## src/rtl/hook_pkg.sv

```systemverilog
// Shared types and constants for the hook rope controller.
// Holds the FSM state enum, angle/screen limits and coordinate clamp.
package hook_pkg;

  typedef enum logic [1:0] {
    SWING,
    EXTEND,
    RETRACT
  } hook_state_t;

  localparam int ANG_MAX    = 32;
  localparam int ANG_CENTER = 16;
  localparam int SCREEN_W   = 640;
  localparam int SCREEN_H   = 480;
  localparam int Q_FRAC     = 8;

  function automatic logic [10:0] clamp_coord(
    input logic signed [12:0] v,
    input int                 hi
  );
    logic signed [12:0] top;
    top = 13'(hi);
    if (v < 13'sd0) return 11'd0;
    if (v > top) return 11'(top);
    return 11'(v);
  endfunction

endpackage

```

## src/rtl/hook_rope_controller_if.sv

```systemverilog
// Frame, key, collision inputs and line-drawing outputs of the rope.
// master drives the inputs and reads the line; slave is the controller.
interface hook_rope_controller_if;

  logic        startOfFrame;
  logic        fireKey;
  logic        hookCollision;
  logic        borderCollision;
  logic [2:0]  objectWeight;
  logic [10:0] x1;
  logic [10:0] y1;
  logic [10:0] x2;
  logic [10:0] y2;
  logic [4:0]  width;
  logic [7:0]  lineColor;
  logic [1:0]  hookState;
  logic        delivered;

  modport master (
    output startOfFrame, fireKey,
    output hookCollision, borderCollision,
    output objectWeight,
    input  x1, y1, x2, y2,
    input  width, lineColor,
    input  hookState, delivered
  );

  modport slave (
    input  startOfFrame, fireKey,
    input  hookCollision, borderCollision,
    input  objectWeight,
    output x1, y1, x2, y2,
    output width, lineColor,
    output hookState, delivered
  );

endinterface

```

## src/rtl/hook_trig_lut.sv

```systemverilog
// Angle index to Q1.8 sin/cos ROM, 5 degree steps over +-80 degrees.
// Ports: ang (0..32) in; sin_q, cos_q signed 10b out.
module hook_trig_lut
  import hook_pkg::*;
(
  input  logic [5:0]        ang,
  output logic signed [9:0] sin_q,
  output logic signed [9:0] cos_q
);

  logic [5:0]        k;
  logic signed [9:0] s_mag;
  logic signed [9:0] c_mag;

  // Fold onto |angle|: cos is even, sin is odd.
  always_comb begin
    if (ang >= 6'(ANG_CENTER)) k = ang - 6'(ANG_CENTER);
    else k = 6'(ANG_CENTER) - ang;
    case (k)
      6'd0:  {s_mag, c_mag} = {10'sd0,   10'sd256};
      6'd1:  {s_mag, c_mag} = {10'sd22,  10'sd255};
      6'd2:  {s_mag, c_mag} = {10'sd44,  10'sd252};
      6'd3:  {s_mag, c_mag} = {10'sd66,  10'sd247};
      6'd4:  {s_mag, c_mag} = {10'sd88,  10'sd241};
      6'd5:  {s_mag, c_mag} = {10'sd108, 10'sd232};
      6'd6:  {s_mag, c_mag} = {10'sd128, 10'sd222};
      6'd7:  {s_mag, c_mag} = {10'sd147, 10'sd210};
      6'd8:  {s_mag, c_mag} = {10'sd165, 10'sd196};
      6'd9:  {s_mag, c_mag} = {10'sd181, 10'sd181};
      6'd10: {s_mag, c_mag} = {10'sd196, 10'sd165};
      6'd11: {s_mag, c_mag} = {10'sd210, 10'sd147};
      6'd12: {s_mag, c_mag} = {10'sd222, 10'sd128};
      6'd13: {s_mag, c_mag} = {10'sd232, 10'sd108};
      6'd14: {s_mag, c_mag} = {10'sd241, 10'sd88};
      6'd15: {s_mag, c_mag} = {10'sd247, 10'sd66};
      6'd16: {s_mag, c_mag} = {10'sd252, 10'sd44};
      default: {s_mag, c_mag} = {10'sd0, 10'sd256};
    endcase
    sin_q = (ang < 6'(ANG_CENTER)) ? -s_mag : s_mag;
    cos_q = c_mag;
  end

endmodule

```

## src/rtl/hook_rope_controller.sv

```systemverilog
// Rope swing/extend/retract FSM with per-frame endpoint computation.
// Ports: clk, resetN (async low), bus (slave side of the rope interface).
module hook_rope_controller
  import hook_pkg::*;
#(
  parameter int         PIVOT_X       = 320,
  parameter int         PIVOT_Y       = 40,
  parameter int         MIN_LEN       = 32,
  parameter int         MAX_LEN       = 400,
  parameter int         EXTEND_SPEED  = 4,
  parameter int         RETRACT_SPEED = 6,
  parameter int         ROPE_WIDTH    = 2,
  parameter logic [7:0] ROPE_COLOR    = 8'h92
) (
  input logic clk,
  input logic resetN,
  hook_rope_controller_if.slave bus
);

  hook_state_t state;
  logic [5:0]  ang;
  logic        dir_dn;
  logic [9:0]  len;
  logic        loaded;
  logic [2:0]  wt;
  logic        hit_f;
  logic        bord_f;
  logic [2:0]  hit_wt;
  logic        fire_q;
  logic        fire_ok;
  logic        del_q;
  logic [10:0] x2_q;
  logic [10:0] y2_q;

  logic [5:0]         ang_nx;
  logic               fire_edge;
  logic [9:0]         up_len;
  logic [9:0]         dn_len;
  logic [9:0]         speed;
  logic signed [9:0]  sin_q;
  logic signed [9:0]  cos_q;
  logic signed [20:0] px;
  logic signed [20:0] py;
  logic signed [12:0] sx;
  logic signed [12:0] sy;

  hook_trig_lut u_lut (
    .ang   (ang),
    .sin_q (sin_q),
    .cos_q (cos_q)
  );

  always_comb begin
    ang_nx = dir_dn ? ang - 6'd1 : ang + 6'd1;
    // fire_ok: a key held through reset must be released first.
    fire_edge = bus.fireKey & ~fire_q & fire_ok;
    if (len >= 10'(MAX_LEN - EXTEND_SPEED))
      up_len = 10'(MAX_LEN);
    else
      up_len = len + 10'(EXTEND_SPEED);
    if (!loaded)
      speed = 10'(RETRACT_SPEED);
    else if ({7'd0, wt} >= 10'(RETRACT_SPEED))
      speed = 10'd1;
    else
      speed = 10'(RETRACT_SPEED) - {7'd0, wt};
    if (len <= 10'(MIN_LEN) + speed)
      dn_len = 10'(MIN_LEN);
    else
      dn_len = len - speed;
    px = $signed({11'd0, len}) * 21'(sin_q);
    py = $signed({11'd0, len}) * 21'(cos_q);
    sx = 13'(PIVOT_X) + 13'(px >>> Q_FRAC);
    sy = 13'(PIVOT_Y) + 13'(py >>> Q_FRAC);
  end

  always_ff @(posedge clk or negedge resetN) begin
    if (!resetN) begin
      state   <= SWING;
      ang     <= 6'(ANG_CENTER);
      dir_dn  <= 1'b0;
      len     <= 10'(MIN_LEN);
      loaded  <= 1'b0;
      wt      <= 3'd0;
      hit_f   <= 1'b0;
      bord_f  <= 1'b0;
      hit_wt  <= 3'd0;
      fire_q  <= 1'b0;
      fire_ok <= 1'b0;
      del_q   <= 1'b0;
      x2_q    <= 11'(PIVOT_X);
      y2_q    <= 11'(PIVOT_Y + MIN_LEN);
    end else begin
      del_q <= 1'b0;
      x2_q  <= clamp_coord(sx, SCREEN_W - 1);
      y2_q  <= clamp_coord(sy, SCREEN_H - 1);
      if (bus.hookCollision && (!hit_f || bus.startOfFrame))
        hit_wt <= bus.objectWeight;
      if (bus.hookCollision) hit_f <= 1'b1;
      if (bus.borderCollision) bord_f <= 1'b1;
      if (bus.startOfFrame) begin
        // Flags were just evaluated; restart them from this cycle.
        hit_f   <= bus.hookCollision;
        bord_f  <= bus.borderCollision;
        fire_q  <= bus.fireKey;
        fire_ok <= 1'b1;
        unique case (state)
          SWING: begin
            len <= 10'(MIN_LEN);
            if (fire_edge) begin
              state <= EXTEND;
            end else begin
              ang <= ang_nx;
              if (ang_nx == 6'(ANG_MAX)) dir_dn <= 1'b1;
              else if (ang_nx == 6'd0) dir_dn <= 1'b0;
            end
          end
          EXTEND: begin
            if (hit_f) begin
              state  <= RETRACT;
              loaded <= 1'b1;
              wt     <= hit_wt;
            end else if (bord_f || len >= 10'(MAX_LEN)) begin
              state  <= RETRACT;
              loaded <= 1'b0;
            end else begin
              len <= up_len;
            end
          end
          RETRACT: begin
            len <= dn_len;
            if (dn_len == 10'(MIN_LEN)) begin
              state  <= SWING;
              del_q  <= loaded;
              loaded <= 1'b0;
            end
          end
          default: state <= SWING;
        endcase
      end
    end
  end

  assign bus.x1        = 11'(PIVOT_X);
  assign bus.y1        = 11'(PIVOT_Y);
  assign bus.x2        = x2_q;
  assign bus.y2        = y2_q;
  assign bus.width     = 5'(ROPE_WIDTH);
  assign bus.lineColor = ROPE_COLOR;
  assign bus.hookState = state;
  assign bus.delivered = del_q;

endmodule
```

## src/flat_wrapper.sv

```systemverilog
// flat-port wrapper written by rule: the top's interface ports become plain ports
module hook_rope_controller_flat import hook_pkg::*;
#(
  parameter int         PIVOT_X       = 320,
  parameter int         PIVOT_Y       = 40,
  parameter int         MIN_LEN       = 32,
  parameter int         MAX_LEN       = 400,
  parameter int         EXTEND_SPEED  = 4,
  parameter int         RETRACT_SPEED = 6,
  parameter int         ROPE_WIDTH    = 2,
  parameter logic [7:0] ROPE_COLOR    = 8'h92
)
  (clk, resetN, bus_startOfFrame, bus_fireKey, bus_hookCollision, bus_borderCollision, bus_objectWeight, bus_x1, bus_y1, bus_x2, bus_y2, bus_width, bus_lineColor, bus_hookState, bus_delivered);
  hook_rope_controller_if bus_i ();
  input logic clk;
  input logic resetN;
  input wire logic [$bits(bus_i.startOfFrame)-1:0] bus_startOfFrame;
  input wire logic [$bits(bus_i.fireKey)-1:0] bus_fireKey;
  input wire logic [$bits(bus_i.hookCollision)-1:0] bus_hookCollision;
  input wire logic [$bits(bus_i.borderCollision)-1:0] bus_borderCollision;
  input wire logic [$bits(bus_i.objectWeight)-1:0] bus_objectWeight;
  output wire logic [$bits(bus_i.x1)-1:0] bus_x1;
  output wire logic [$bits(bus_i.y1)-1:0] bus_y1;
  output wire logic [$bits(bus_i.x2)-1:0] bus_x2;
  output wire logic [$bits(bus_i.y2)-1:0] bus_y2;
  output wire logic [$bits(bus_i.width)-1:0] bus_width;
  output wire logic [$bits(bus_i.lineColor)-1:0] bus_lineColor;
  output wire logic [$bits(bus_i.hookState)-1:0] bus_hookState;
  output wire logic [$bits(bus_i.delivered)-1:0] bus_delivered;
  assign bus_i.startOfFrame = bus_startOfFrame;
  assign bus_i.fireKey = bus_fireKey;
  assign bus_i.hookCollision = bus_hookCollision;
  assign bus_i.borderCollision = bus_borderCollision;
  assign bus_i.objectWeight = bus_objectWeight;
  assign bus_x1 = bus_i.x1;
  assign bus_y1 = bus_i.y1;
  assign bus_x2 = bus_i.x2;
  assign bus_y2 = bus_i.y2;
  assign bus_width = bus_i.width;
  assign bus_lineColor = bus_i.lineColor;
  assign bus_hookState = bus_i.hookState;
  assign bus_delivered = bus_i.delivered;
  hook_rope_controller #(.PIVOT_X(PIVOT_X), .PIVOT_Y(PIVOT_Y), .MIN_LEN(MIN_LEN), .MAX_LEN(MAX_LEN), .EXTEND_SPEED(EXTEND_SPEED), .RETRACT_SPEED(RETRACT_SPEED), .ROPE_WIDTH(ROPE_WIDTH), .ROPE_COLOR(ROPE_COLOR)) u_core (.clk(clk), .resetN(resetN), .bus(bus_i));
endmodule
```

## config.mk

```make
export PLATFORM = ihp-sg13g2
export DESIGN_NAME = hook_rope_controller_flat
export DESIGN_NICKNAME = d
export VERILOG_FILES = /design/src/rtl/hook_pkg.sv /design/src/rtl/hook_rope_controller_if.sv /design/src/rtl/hook_trig_lut.sv /design/src/rtl/hook_rope_controller.sv /design/src/flat_wrapper.sv
export SDC_FILE = /design/constraint.sdc
export NUM_CORES = 1
export LEC_CHECK = 0
export ABC_AREA = 0
export BUFFER_PORTS_ARGS = -buffer_cell sg13g2_buf_2
export CAP_MARGIN = 20
export CORE_ASPECT_RATIO = 0.5
export CORE_UTILIZATION = 57
export CTS_BUF_LIST = sg13g2_buf_4 sg13g2_buf_8
export DETAILED_ROUTE_END_ITERATION = 16
export PLACE_DENSITY_LB_ADDON = 0.15
export SKIP_LAST_GASP = 1
export SYNTH_ARGS = -nofsm -noshare
export SYNTH_HDL_FRONTEND = slang
export SYNTH_SLANG_ARGS = --single-unit
```

## constraint.sdc

```tcl
create_clock -name clk -period 5.1 [get_ports clk]
set_input_delay 1.02 -clock clk [delete_from_list [all_inputs] [get_ports clk]]
set_output_delay 1.02 -clock clk [all_outputs]
set_load 0.05 [all_outputs]
```

==> out/metrics.yaml, run 1 <==
floorplan:
  die_y_um: 177
  initial_utilization_pct: 58.0
  rows: 37
  core_area_um2: 39700
  die_x_um: 319
  nWellTaps: 0
  die-area_um2: 56600
  num_io_pins: 69
final_layout:
  drive_above_1_share_pct: 3.97
  area_growth_pct: -2.63
  finish.instance_area_um2: 22500
  fin_util_pct: 56.5
  layout.nets: 2095
  num_antenna_cells: 0
route:
  dr.pass1.iters: 7
  dr_wl_metal4_um: 2900
  metal3_length_um: 26100
  highest-signal-layer: "Metal5"
  final_antenna_net_count: 0
  drc_errors: 0
  dr.first_iter.drc_count: 1217
  wl_metal2_um: 24100
  wire_per_inst_um: 25.6
  via_per_inst: 6.74
  wirelength_um: 53500
  vias: 14100
timing:
  finalHoldViolations: 0
  slew_headroom_pct: 80.3
  drv_fanout: 0
  max_slew.worst_pin.slew_ps: 495
  setup_viol: 0
  whs_ps: 295
  fin_skew_ps: 9.69
  fmaxAchievable_mhz: 211
  min_period_ps: 4740
  finalMaxSlewViolations: 0
  min_period_over_period_pct: 93.0
clock_network:
  tritoncts: "built"
  htreeDepth: 3
  clk_latency_ps: 200
  path_clk_slew_ps: 30
  cts.sinks: 50
  root_buffer: "buf_8"
  clockBufferDepth: 2
  cts_made_buffers: 9
global_route:
  grt_pass1_wl_um: 84200
  grt_pass1_vias: 13500
  track_usage_pct: 12.3
  grt_start_max_net_pins: 9
  antenna_found_initial: 0
  overflow: 0
worst_setup_path:
  worstSetupPathType: "reg -> reg"
  required_ps: 5170
  crit_slowest_cell: "dfrbpq_1"
  rrSetupSlack_ps: 360
  reg2reg_depth: 28
  end_kind: "flop"
  cp-start-kind: "flop"
  cpMostUsedCell: "o21ai_1"
  worstReg2RegEnd: "u_core.bus.y2[1]$_DFF_PN0_"
  arrival_ps: 4810
  r2r_start: "u_core.ang[2]$_DFFE_PN0P_"
  path_max_fanout: 8
  slowest_delay_ps: 260
placement:
  placed_area_um2: 22000
  gp_congestion: 0.553
  io_buffers: 30
  dp_hpwl_um: 43800
logic_synthesis:
  synthTopCellsByCount: "o21ai_1 (224), nand2_1 (220), buf_1 (214)"
  synth_compound_area_share_pct: 26.5
  ys_ff_latch: 50
  synth_comb_area_leader: "simple AND/OR/NAND/NOR gates"
  yosysSeqAreaShare_pct: 10.6
  synth_cells: 2132
  muxShareOfSynthArea_pct: 2.29
  yosysUniqueCellTypes: 44
  yosys.area_share.simple_pct: 33.0
  yosys_warnings: 1
  synth-main-ff-cell: "dfrbpq_1"
  synth_area_leaders: "dfrbpq_1 (11%), xnor2_1 (9.8%), o21ai_1 (8.8%)"
  synthXorXnorAreaFrac_pct: 14.3
  synthesis.area_um2: 23100
  synth.top_cell.area_share_pct: 10.6
  avgSynthCellArea_um2: 10.8
  yosysTopAreaCell: "dfrbpq_1"
  synth.most_common_cell: "o21ai_1"
worst_hold_path:
  whs_endpoint: "u_core.wt[0]$_DFFE_PN0P_"
  worstHoldStart: "u_core.hit_wt[0]$_DFFE_PN0P_"
  min_path_type: "reg -> reg"
  hold_depth: 2
outcome:
  outcome: "complete, no violations"
pwr:
  power.density_nw_per_um2: 202
  worst_ir_drop_vdd_uv: 7720
  total_power_w: 0.00454
  p_leak_nw: 1140
flow_run:
  max_cap_viol_count: 0
## cell type report
cell class | count | area [µm²]
multi-input cells | 1723 | 17600
fillers | 2454 | 17300
flip-flops and latches | 50 | 2450
repair buffers | 210 | 1620
inverters | 54 | 303
tie cells | 38 | 276
clock buffers | 9 | 212
clock inverters | 6 | 32.7
## how the worst max path moves through the flow
| stage | cells after the start | slack (ps) | from | endpoint |
|---|---|---|---|---|
| floorplan | 32 | 1260 | u_core.ang[0]$_DFFE_PN0P_ | u_core.bus.y2[4]$_DFF_PN0_ |
| global placement | 24 | 220 | u_core.ang[3]$_DFFE_PN0P_ | u_core.bus.y2[0]$_DFF_PN0_ |
| detailed placement | 24 | 140 | u_core.ang[3]$_DFFE_PN0P_ | u_core.bus.y2[1]$_DFF_PN0_ |
| CTS | 24 | 100 | u_core.ang[3]$_DFFE_PN0P_ | u_core.bus.y2[1]$_DFF_PN0_ |
| global route | 26 | -20 | u_core.ang[1]$_DFFE_PN0P_ | u_core.bus.y2[3]$_DFF_PN1_ |
| finish | 28 | 360 | u_core.ang[2]$_DFFE_PN0P_ | u_core.bus.y2[1]$_DFF_PN0_ |
## layout by cell type, fill, tap and decap left out, types with 23 or more instances in the layout
cell        n
o21ai_1   224
buf_1     164
a21o_1     71
xnor2_1   156
inv_1      57
dfrbpq_1   50
a22oi_1    67
nor2_1    195
or2_1      48
nor2b_1    41
nand3_1    74
buf_2      45
tielo      30
xor2_1     71
a21oi_1   164
nand4_1    23
nor3_1     62
nand2b_1   56
and2_1     55
nand2_1   220
a221oi_1   59
mux2_1     27
## flip-flops by register name, summed over array words and instances (netlist names)
register and flops:
u_core.bus.x2 10, u_core.fire_ok 1, u_core.dir_dn 1, u_core.bus.hookState 2
u_core.loaded 1, u_core.bus.delivered 1, u_core.hit_wt 3, u_core.bord_f 1
u_core.fire_q 1, u_core.hit_f 1, u_core.ang 6, u_core.wt 3
u_core.bus.y2 9, u_core.len 10
## metrics by stage
step / instances / worst slack (ps) / setup TNS, ps
after floorplan: 2168 / 1260 / 0
after global placement: 2053 / 223 / 0
after detailed placement: 2053 / 136 / 0
after CTS: 2068 / 103 / 0
after global routing: 2090 / -23.7 / -52.9
final: 2090 / 356 / 0
## power breakdown
group          switching, W  total (W)  internal (W)
registers         0.0000791   0.000795      0.000716
clock network      0.000117   0.000252      0.000133
logic               0.00224    0.00349       0.00125
## critical path: cells and delay by family (launching register included)
family	cells	cell delay, ps
AND/OR/NAND/NOR	9	1340
AO/OA/AOI/OAI	8	1140
XOR/XNOR	5	940
buffers and inverters	6	890
flip-flops	1	260
## metal layers
layer,vias to the layer above,track usage (%)
Metal5,-,0.127
Metal4,35,0.139
Metal3,594,21.9
Metal2,6354,27.5
Metal1,7105,-
## kinds of logic (layout without fill, tap and decap cells)
group,after synthesis,count (layout)
AOI/OAI and AO/OA,593,593
xor gates and xnor gates,227,227
buffers and inverters,357,279
DFF,50,50
muxes,28,28
other,2,38
and+or+nand+nor,875,875
## what timing repair did
action                     4_1_cts  5_1_grt
setup buffers                    0       22
hold buffers                     0        0
setup endpoints to repair        0       18
resized for setup                0        3
Note: power is estimated with default switching activity, not from simulation.
==> run 2, diff against run 1 <==
--- a/config.mk
+++ b/config.mk
@@ -5,9 +5,9 @@
 export SDC_FILE = /design/constraint.sdc
 export NUM_CORES = 1
 export LEC_CHECK = 0
-export ABC_AREA = 0
+export ABC_AREA = 1
 export BUFFER_PORTS_ARGS = -buffer_cell sg13g2_buf_2
-export CAP_MARGIN = 20
+export CAP_MARGIN = 30
 export CORE_ASPECT_RATIO = 0.5
 export CORE_UTILIZATION = 57
 export CTS_BUF_LIST = sg13g2_buf_4 sg13g2_buf_8
==> run 2 against run 1 <==
Non-clock buffer count down 104. Via count decreased by 28%. Global-route usage down 2.3 points. Core utilization grew 2.0 points. Count of clock-buffer cells in the layout stayed put. Die area decreased by 18%. Worst hold slack worse by 8.6 ps. Critical path type unchanged. Critical endpoint is now u_core.bus.y2[5]$_DFF_PN0_. Largest cell class unchanged.
==> out/metrics.yaml, run 2 <==
outcome:
  outcome: "complete, no violations"  # unchanged
timing:
  finalHoldViolations: 0  # unchanged
  fin_skew_ps: 8.80  # was 9.69 ps
  min_period_over_period_pct: 91.2  # was 93.0%
  fin_tns_setup_ps: 0  # unchanged
  layout_setup_ws_ps: 448  # was 356 ps
  finalMaxSlewViolations: 0  # unchanged
  min_period_ps: 4650  # was 4740 ps
  setup_viol: 0  # unchanged
  drv_fanout: 0  # unchanged
  fmaxAchievable_mhz: 215  # was 211 MHz
  max_slew.worst_pin.slew_ps: 375  # was 495 ps
  slew_headroom_pct: 85.1  # was 80.3%
route:
  via_per_inst: 5.73  # was 6.74
  drc_errors: 0  # unchanged
  dr.first_iter.drc_count: 705  # was 1217
  wire_per_inst_um: 19.7  # was 25.6 µm
  wirelength_um: 35000  # was 53500 µm
  dr.pass1.iters: 5  # was 7
  final_antenna_net_count: 0  # unchanged
  vias: 10200  # was 14100
global_route:
  antenna_found_initial: 0  # unchanged
  grt_start_max_net_pins: 9  # unchanged
  grt_pass1_wl_um: 57500  # was 84200 µm
  grt_pass1_vias: 10000  # was 13500
  overflow: 0  # unchanged
  track_usage_pct: 9.98  # was 12.3%
worst_setup_path:
  required_ps: 5170  # about the same
  cp-startpoint: "u_core.ang[0]$_DFFE_PN0P_"  # was u_core.ang[2]$_DFFE_PN0P_
  crit_slowest_cell: "o21ai_1"  # was dfrbpq_1
  cp-endpoint: "u_core.bus.y2[5]$_DFF_PN0_"  # was u_core.bus.y2[1]$_DFF_PN0_
  reg2reg_depth: 33  # was 28
  worstSetupPathType: "reg -> reg"  # unchanged
  end_kind: "flop"  # unchanged
  rrSetupSlack_ps: 450  # was 360 ps
  path_max_fanout: 8  # unchanged
  r2r_start: "u_core.ang[0]$_DFFE_PN0P_"  # was u_core.ang[2]$_DFFE_PN0P_
  cpMostUsedCell: "xor2_1"  # was o21ai_1
  cp-start-kind: "flop"  # unchanged
  slowest_delay_ps: 260  # about the same
  worstReg2RegEnd: "u_core.bus.y2[5]$_DFF_PN0_"  # was u_core.bus.y2[1]$_DFF_PN0_
  arrival_ps: 4720  # was 4810 ps
final_layout:
  final_cell_mix: "nand2_1 (276), nor2_1 (215), inv_1 (172)"  # was o21ai_1 (224), nand2_1 (220), nor2_1 (195)
  drive_above_1_share_pct: 10.8  # was 3.97%
  fin_util_pct: 58.5  # was 56.5%
  layout.nets: 1784  # was 2095
  num_antenna_cells: 0  # unchanged
  area_growth_pct: 1.38  # was -2.63%
  final_common_cell: "nand2_1"  # was o21ai_1
floorplan:
  core_area_um2: 31400  # was 39700 µm²
  num_io_pins: 69  # unchanged
  rows: 33  # was 37
  die_y_um: 161  # was 177 µm
  die_x_um: 287  # was 319 µm
  nWellTaps: 0  # unchanged
  initial_utilization_pct: 57.7  # was 58.0%
  die-area_um2: 46300  # was 56600 µm²
clock_network:
  clk_latency_ps: 190  # was 200 ps
  htreeDepth: 3  # unchanged
  cts-hold-fix-buffers: 0  # unchanged
  cts_made_buffers: 9  # unchanged
  path_clk_slew_ps: 40  # was 30 ps
  root_buffer: "buf_8"  # unchanged
  cts.sinks: 50  # unchanged
  clockBufferDepth: 2  # unchanged
  tritoncts: "built"  # unchanged
logic_synthesis:
  synthTopCellsByCount: "nand2_1 (277), nor2_1 (215), inv_1 (166)"  # was o21ai_1 (224), nand2_1 (220), buf_1 (214)
  yosys_warnings: 1  # unchanged
  synthesis.area_um2: 18100  # was 23100 µm²
  yosysTopAreaCell: "dfrbpq_1"  # unchanged
  ys_ff_latch: 50  # unchanged
  yosysSeqAreaShare_pct: 13.5  # was 10.6%
  synth_area_leaders: "dfrbpq_1 (13%), nand2_1 (11%), xnor2_1 (10%)"  # was dfrbpq_1 (11%), xnor2_1 (9.8%), o21ai_1 (8.8%)
  synth_cells: 1732  # was 2132
  synth.most_common_cell: "nand2_1"  # was o21ai_1
  yosysUniqueCellTypes: 37  # was 44
  synth-main-ff-cell: "dfrbpq_1"  # unchanged
  avgSynthCellArea_um2: 10.5  # was 10.8 µm²
  synth.top_cell.area_share_pct: 13.5  # was 10.6%
flow_run:
  max_cap_viol_count: 0  # unchanged
placement:
  io_buffers: 30  # unchanged
  gp_congestion: 0.514  # was 0.553
  post-place-ws_ps: 425  # was 136 ps
  dp_hpwl_um: 29200  # was 43800 µm
worst_hold_path:
  min_path_type: "reg -> reg"  # unchanged
## run 2: changes by cell type after synthesis, sizes merged, moves of 31 or more
cell	previous run	this run
a22oi	67	22
nor2	198	239
o21ai	224	71
a21o	71	37
a21oi	172	107
nor3	65	11
inv	54	179
a221oi	59	1
nand2	221	373
xnor2	156	125
xor2	71	118
nand3	74	126
or2	48	4
buf	303	110
## run 2: worst max-delay path: cells and delay by family, from the launching register on
kind / cells / cell delay [ps]
compound gates: 3 / 450
xor+xnor: 10 / 1650
buf+inv: 3 / 540
flops: 1 / 210
simple gates: 17 / 1670
## run 2: layout make-up
| class | count | area (µm²) |
|---|---|---|
| multi-input combinational | 1391 | 13600 |
| fill | 1903 | 13000 |
| sequential | 50 | 2450 |
| inverter | 179 | 1020 |
| timing repair buffer | 106 | 835 |
| tie | 38 | 276 |
| clock buffer | 9 | 212 |
| clock inverter | 6 | 32.7 |
## run 2: how the worst min path moves through the flow
stage / to / cells after the start / slack, ps / startpoint
6_report: u_core.fire_ok$_DFFE_PN0P_ / 1 / 290 / u_core.fire_ok$_DFFE_PN0P_
5_1_grt: u_core.fire_ok$_DFFE_PN0P_ / 1 / 320 / u_core.fire_ok$_DFFE_PN0P_
4_1_cts: u_core.fire_ok$_DFFE_PN0P_ / 1 / 290 / u_core.fire_ok$_DFFE_PN0P_
3_5_place_dp: u_core.fire_ok$_DFFE_PN0P_ / 1 / 280 / u_core.fire_ok$_DFFE_PN0P_
3_3_place_gp: u_core.fire_ok$_DFFE_PN0P_ / 1 / 280 / u_core.fire_ok$_DFFE_PN0P_
2_1_floorplan: u_core.fire_ok$_DFFE_PN0P_ / 1 / 260 / u_core.fire_ok$_DFFE_PN0P_
## run 2: what timing repair did
action / 4_1_cts / 5_1_grt
setup endpoints to repair: 0 / 16
gates resized for setup: 0 / 3
setup buffers: 0 / 18
## run 2: cell families after synthesis
kind of cell,synth area share [%]
AO/OA/AOI/OAI,13.1
flip-flops,13.5
buffers and inverters,11.7
XOR/XNOR,19.4
multiplexers,0.100
other,0.0800
AND/OR/NAND/NOR,42.1
## run 2: metal layers
metal   routed length [µm]  GRT usage [%]  vias to the layer above
Metal1                   -              -                     5470
Metal2               17400           23.1                     4411
Metal3               16100           17.2                      290
Metal4                1450          0.168                       15
Metal5                  99              0                        -
## run 2: per-stage QoR
step                      hold slack, ps  instances  area, µm²
after global placement               276       1746      18000
after CTS                            290       1761      18300
final                                287       1779      18400
after floorplan                      263       1768      18400
after detailed placement             276       1746      18000
after global routing                 316       1779      18400
Power of run 2 is not shown: default switching activity piles up to over one toggle a cycle in this logic, so the estimate is an artifact.
==> run 3, diff against run 2 <==
--- a/config.mk
+++ b/config.mk
@@ -5,11 +5,10 @@
 export SDC_FILE = /design/constraint.sdc
 export NUM_CORES = 1
 export LEC_CHECK = 0
-export ABC_AREA = 1
 export BUFFER_PORTS_ARGS = -buffer_cell sg13g2_buf_2
 export CAP_MARGIN = 30
 export CORE_ASPECT_RATIO = 0.5
-export CORE_UTILIZATION = 57
+export CORE_UTILIZATION = 55
 export CTS_BUF_LIST = sg13g2_buf_4 sg13g2_buf_8
 export DETAILED_ROUTE_END_ITERATION = 16
 export PLACE_DENSITY_LB_ADDON = 0.15
==> run 3 against run 2 <==
Critical path type unchanged. Design area grew 22%. Final cell count increased by 18%. Flip-flop and latch count stayed put. Count of clock-buffer cells in the layout unchanged. Via count grew 39%. Register-to-register slack worse by 130 ps. Clock skew increased by 6.1 ps. Non-clock buffer count rose by 105. Largest cell class unchanged. Maximum frequency shrank 2.8%. Wire length is 52% higher. Core utilization down 3.0 points.
==> out/metrics.yaml, run 3 (synthesized netlist as in run 1, its figures left out) <==
outcome:
  outcome: "complete, no violations"  # unchanged
worst_setup_path:
  worstSetupPathType: "reg -> reg"  # unchanged
  cp-startpoint: "u_core.ang[2]$_DFFE_PN0P_"  # was u_core.ang[0]$_DFFE_PN0P_
  slowest_delay_ps: 340  # was 260 ps
  path_max_fanout: 8  # unchanged
  crit_slowest_cell: "a22oi_1"  # was o21ai_1
  cpMostUsedCell: "o21ai_1"  # was xor2_1
  arrival_ps: 4860  # was 4720 ps
  r2r_start: "u_core.ang[2]$_DFFE_PN0P_"  # was u_core.ang[0]$_DFFE_PN0P_
  required_ps: 5170  # about the same
  end_kind: "flop"  # unchanged
  rrSetupSlack_ps: 310  # was 450 ps
  cp-start-kind: "flop"  # unchanged
final_layout:
  final_cell_mix: "o21ai_1 (224), nand2_1 (219), nor2_1 (195)"  # was nand2_1 (276), nor2_1 (215), inv_1 (172)
  final_common_cell: "o21ai_1"  # was nand2_1
  drive_above_1_share_pct: 3.68  # was 10.8%
  area_growth_pct: -2.66  # was 1.38%
  layout.nets: 2096  # was 1784
  num_antenna_cells: 0  # unchanged
global_route:
  grt_start_max_net_pins: 9  # unchanged
  grt_pass1_vias: 13400  # was 10000
  overflow: 0  # unchanged
  grt_pass1_wl_um: 83400  # was 57500 µm
  track_usage_pct: 11.8  # was 9.98%
  antenna_found_initial: 0  # unchanged
clock_network:
  htreeDepth: 3  # unchanged
  clockBufferDepth: 2  # unchanged
  tritoncts: "built"  # unchanged
  clk_latency_ps: 210  # was 190 ps
  cts_made_buffers: 9  # unchanged
  root_buffer: "buf_8"  # unchanged
  cts.sinks: 50  # unchanged
  path_clk_slew_ps: 40  # about the same
timing:
  min_period_ps: 4790  # was 4650 ps
  drv_fanout: 0  # unchanged
  layout_setup_ws_ps: 314  # was 448 ps
  fin_skew_ps: 14.8  # was 8.80 ps
  setup_viol: 0  # unchanged
  fin_tns_setup_ps: 0  # unchanged
  slew_headroom_pct: 76.9  # was 85.1%
  finalHoldViolations: 0  # unchanged
  min_period_over_period_pct: 93.8  # was 91.2%
  fmaxAchievable_mhz: 209  # was 215 MHz
  finalMaxSlewViolations: 0  # unchanged
  max_slew.worst_pin.slew_ps: 580  # was 375 ps
pwr:
  p_leak_nw: 1180
  worst_ir_drop_vdd_uv: 6760
  total_power_w: 0.00456
  power.density_nw_per_um2: 203
placement:
  dp_hpwl_um: 43400  # was 29200 µm
  post-place-ws_ps: 247  # was 425 ps
  io_buffers: 30  # unchanged
  gp_congestion: 0.571  # was 0.514
route:
  final_antenna_net_count: 0  # unchanged
  drc_errors: 0  # unchanged
  wirelength_um: 53400  # was 35000 µm
  vias: 14100  # was 10200
  wire_per_inst_um: 25.5  # was 19.7 µm
  dr.first_iter.drc_count: 1073  # was 705
  dr.pass1.iters: 5  # unchanged
  via_per_inst: 6.75  # was 5.73
floorplan:
  core_area_um2: 40400  # was 31400 µm²
  die_y_um: 180  # was 161 µm
  die_x_um: 325  # was 287 µm
  rows: 37  # was 33
  num_io_pins: 69  # unchanged
  initial_utilization_pct: 57.1  # was 57.7%
  nWellTaps: 0  # unchanged
  die-area_um2: 58300  # was 46300 µm²
worst_hold_path:
  min_path_type: "reg -> reg"  # unchanged
  worstHoldStart: "u_core.hit_wt[2]$_DFFE_PN0P_"  # was u_core.fire_ok$_DFFE_PN0P_
flow_run:
  max_cap_viol_count: 0  # unchanged
run 3: per-stage QoR:
step | cells | util (%) | area [µm²] | hold WS, ps
2_1_floorplan | 2168 | - | 23300 | 263
3_3_place_gp | 2045 | 54.3 | 21900 | 274
3_5_place_dp | 2045 | 54.3 | 21900 | 282
4_1_cts | 2060 | 54.9 | 22200 | 293
5_1_grt | 2091 | 55.5 | 22400 | 316
6_report | 2091 | 55.5 | 22400 | 290
run 3: power by group:
group          switching (W)  internal (W)
clock               0.000128      0.000134
combinational        0.00224       0.00126
sequential         0.0000773      0.000715
run 3: area by class of cell:
| class | instances | area, µm² |
|---|---|---|
| inverter | 54 | 303 |
| clock buffer | 9 | 212 |
| fill | 2534 | 18000 |
| tie | 38 | 276 |
| multi-input combinational | 1723 | 17600 |
| clock inverter | 6 | 32.7 |
| timing repair buffer | 211 | 1620 |
| sequential | 50 | 2450 |
run 3: final timing paths:
check,depth (start not counted),endpoint
min,2,u_core.wt[2]$_DFFE_PN0P_
min in group asynchronous,1,u_core.bus.x2[1]$_DFF_PN0_
min reg2reg,2,u_core.wt[2]$_DFFE_PN0P_
max reg2reg,26,u_core.bus.y2[1]$_DFF_PN0_
max,26,u_core.bus.y2[1]$_DFF_PN0_
max in group asynchronous,4,u_core.bus.hookState[1]$_DFFE_PN0P_
run 3: per-layer routing:
layer	GRT usage (%)	share of wire, %	wire, µm	up-vias
Metal2	26.1	44	23400	6339
Metal4	0.504	6.1	3250	61
Metal3	21.2	49	26200	595
Metal1	-	-	-	7115
Metal5	0.105	1.0	535	-
run 3: what timing repair did:
item                                    in CTS  in global routing
resized for setup                            0                  2
endpoints found under the setup margin       0                 18
hold buffers                                 0                  0
setup buffers                                0                 31
run 3: critical path: cells and delay by family (launching register included):
family	cells	cell delay [ps]
AOI/OAI and AO/OA	10	1810
xor gates and xnor gates	4	690
buffers and inverters	4	610
DFF	1	250
muxes	1	210
and+or+nand+nor	7	1080
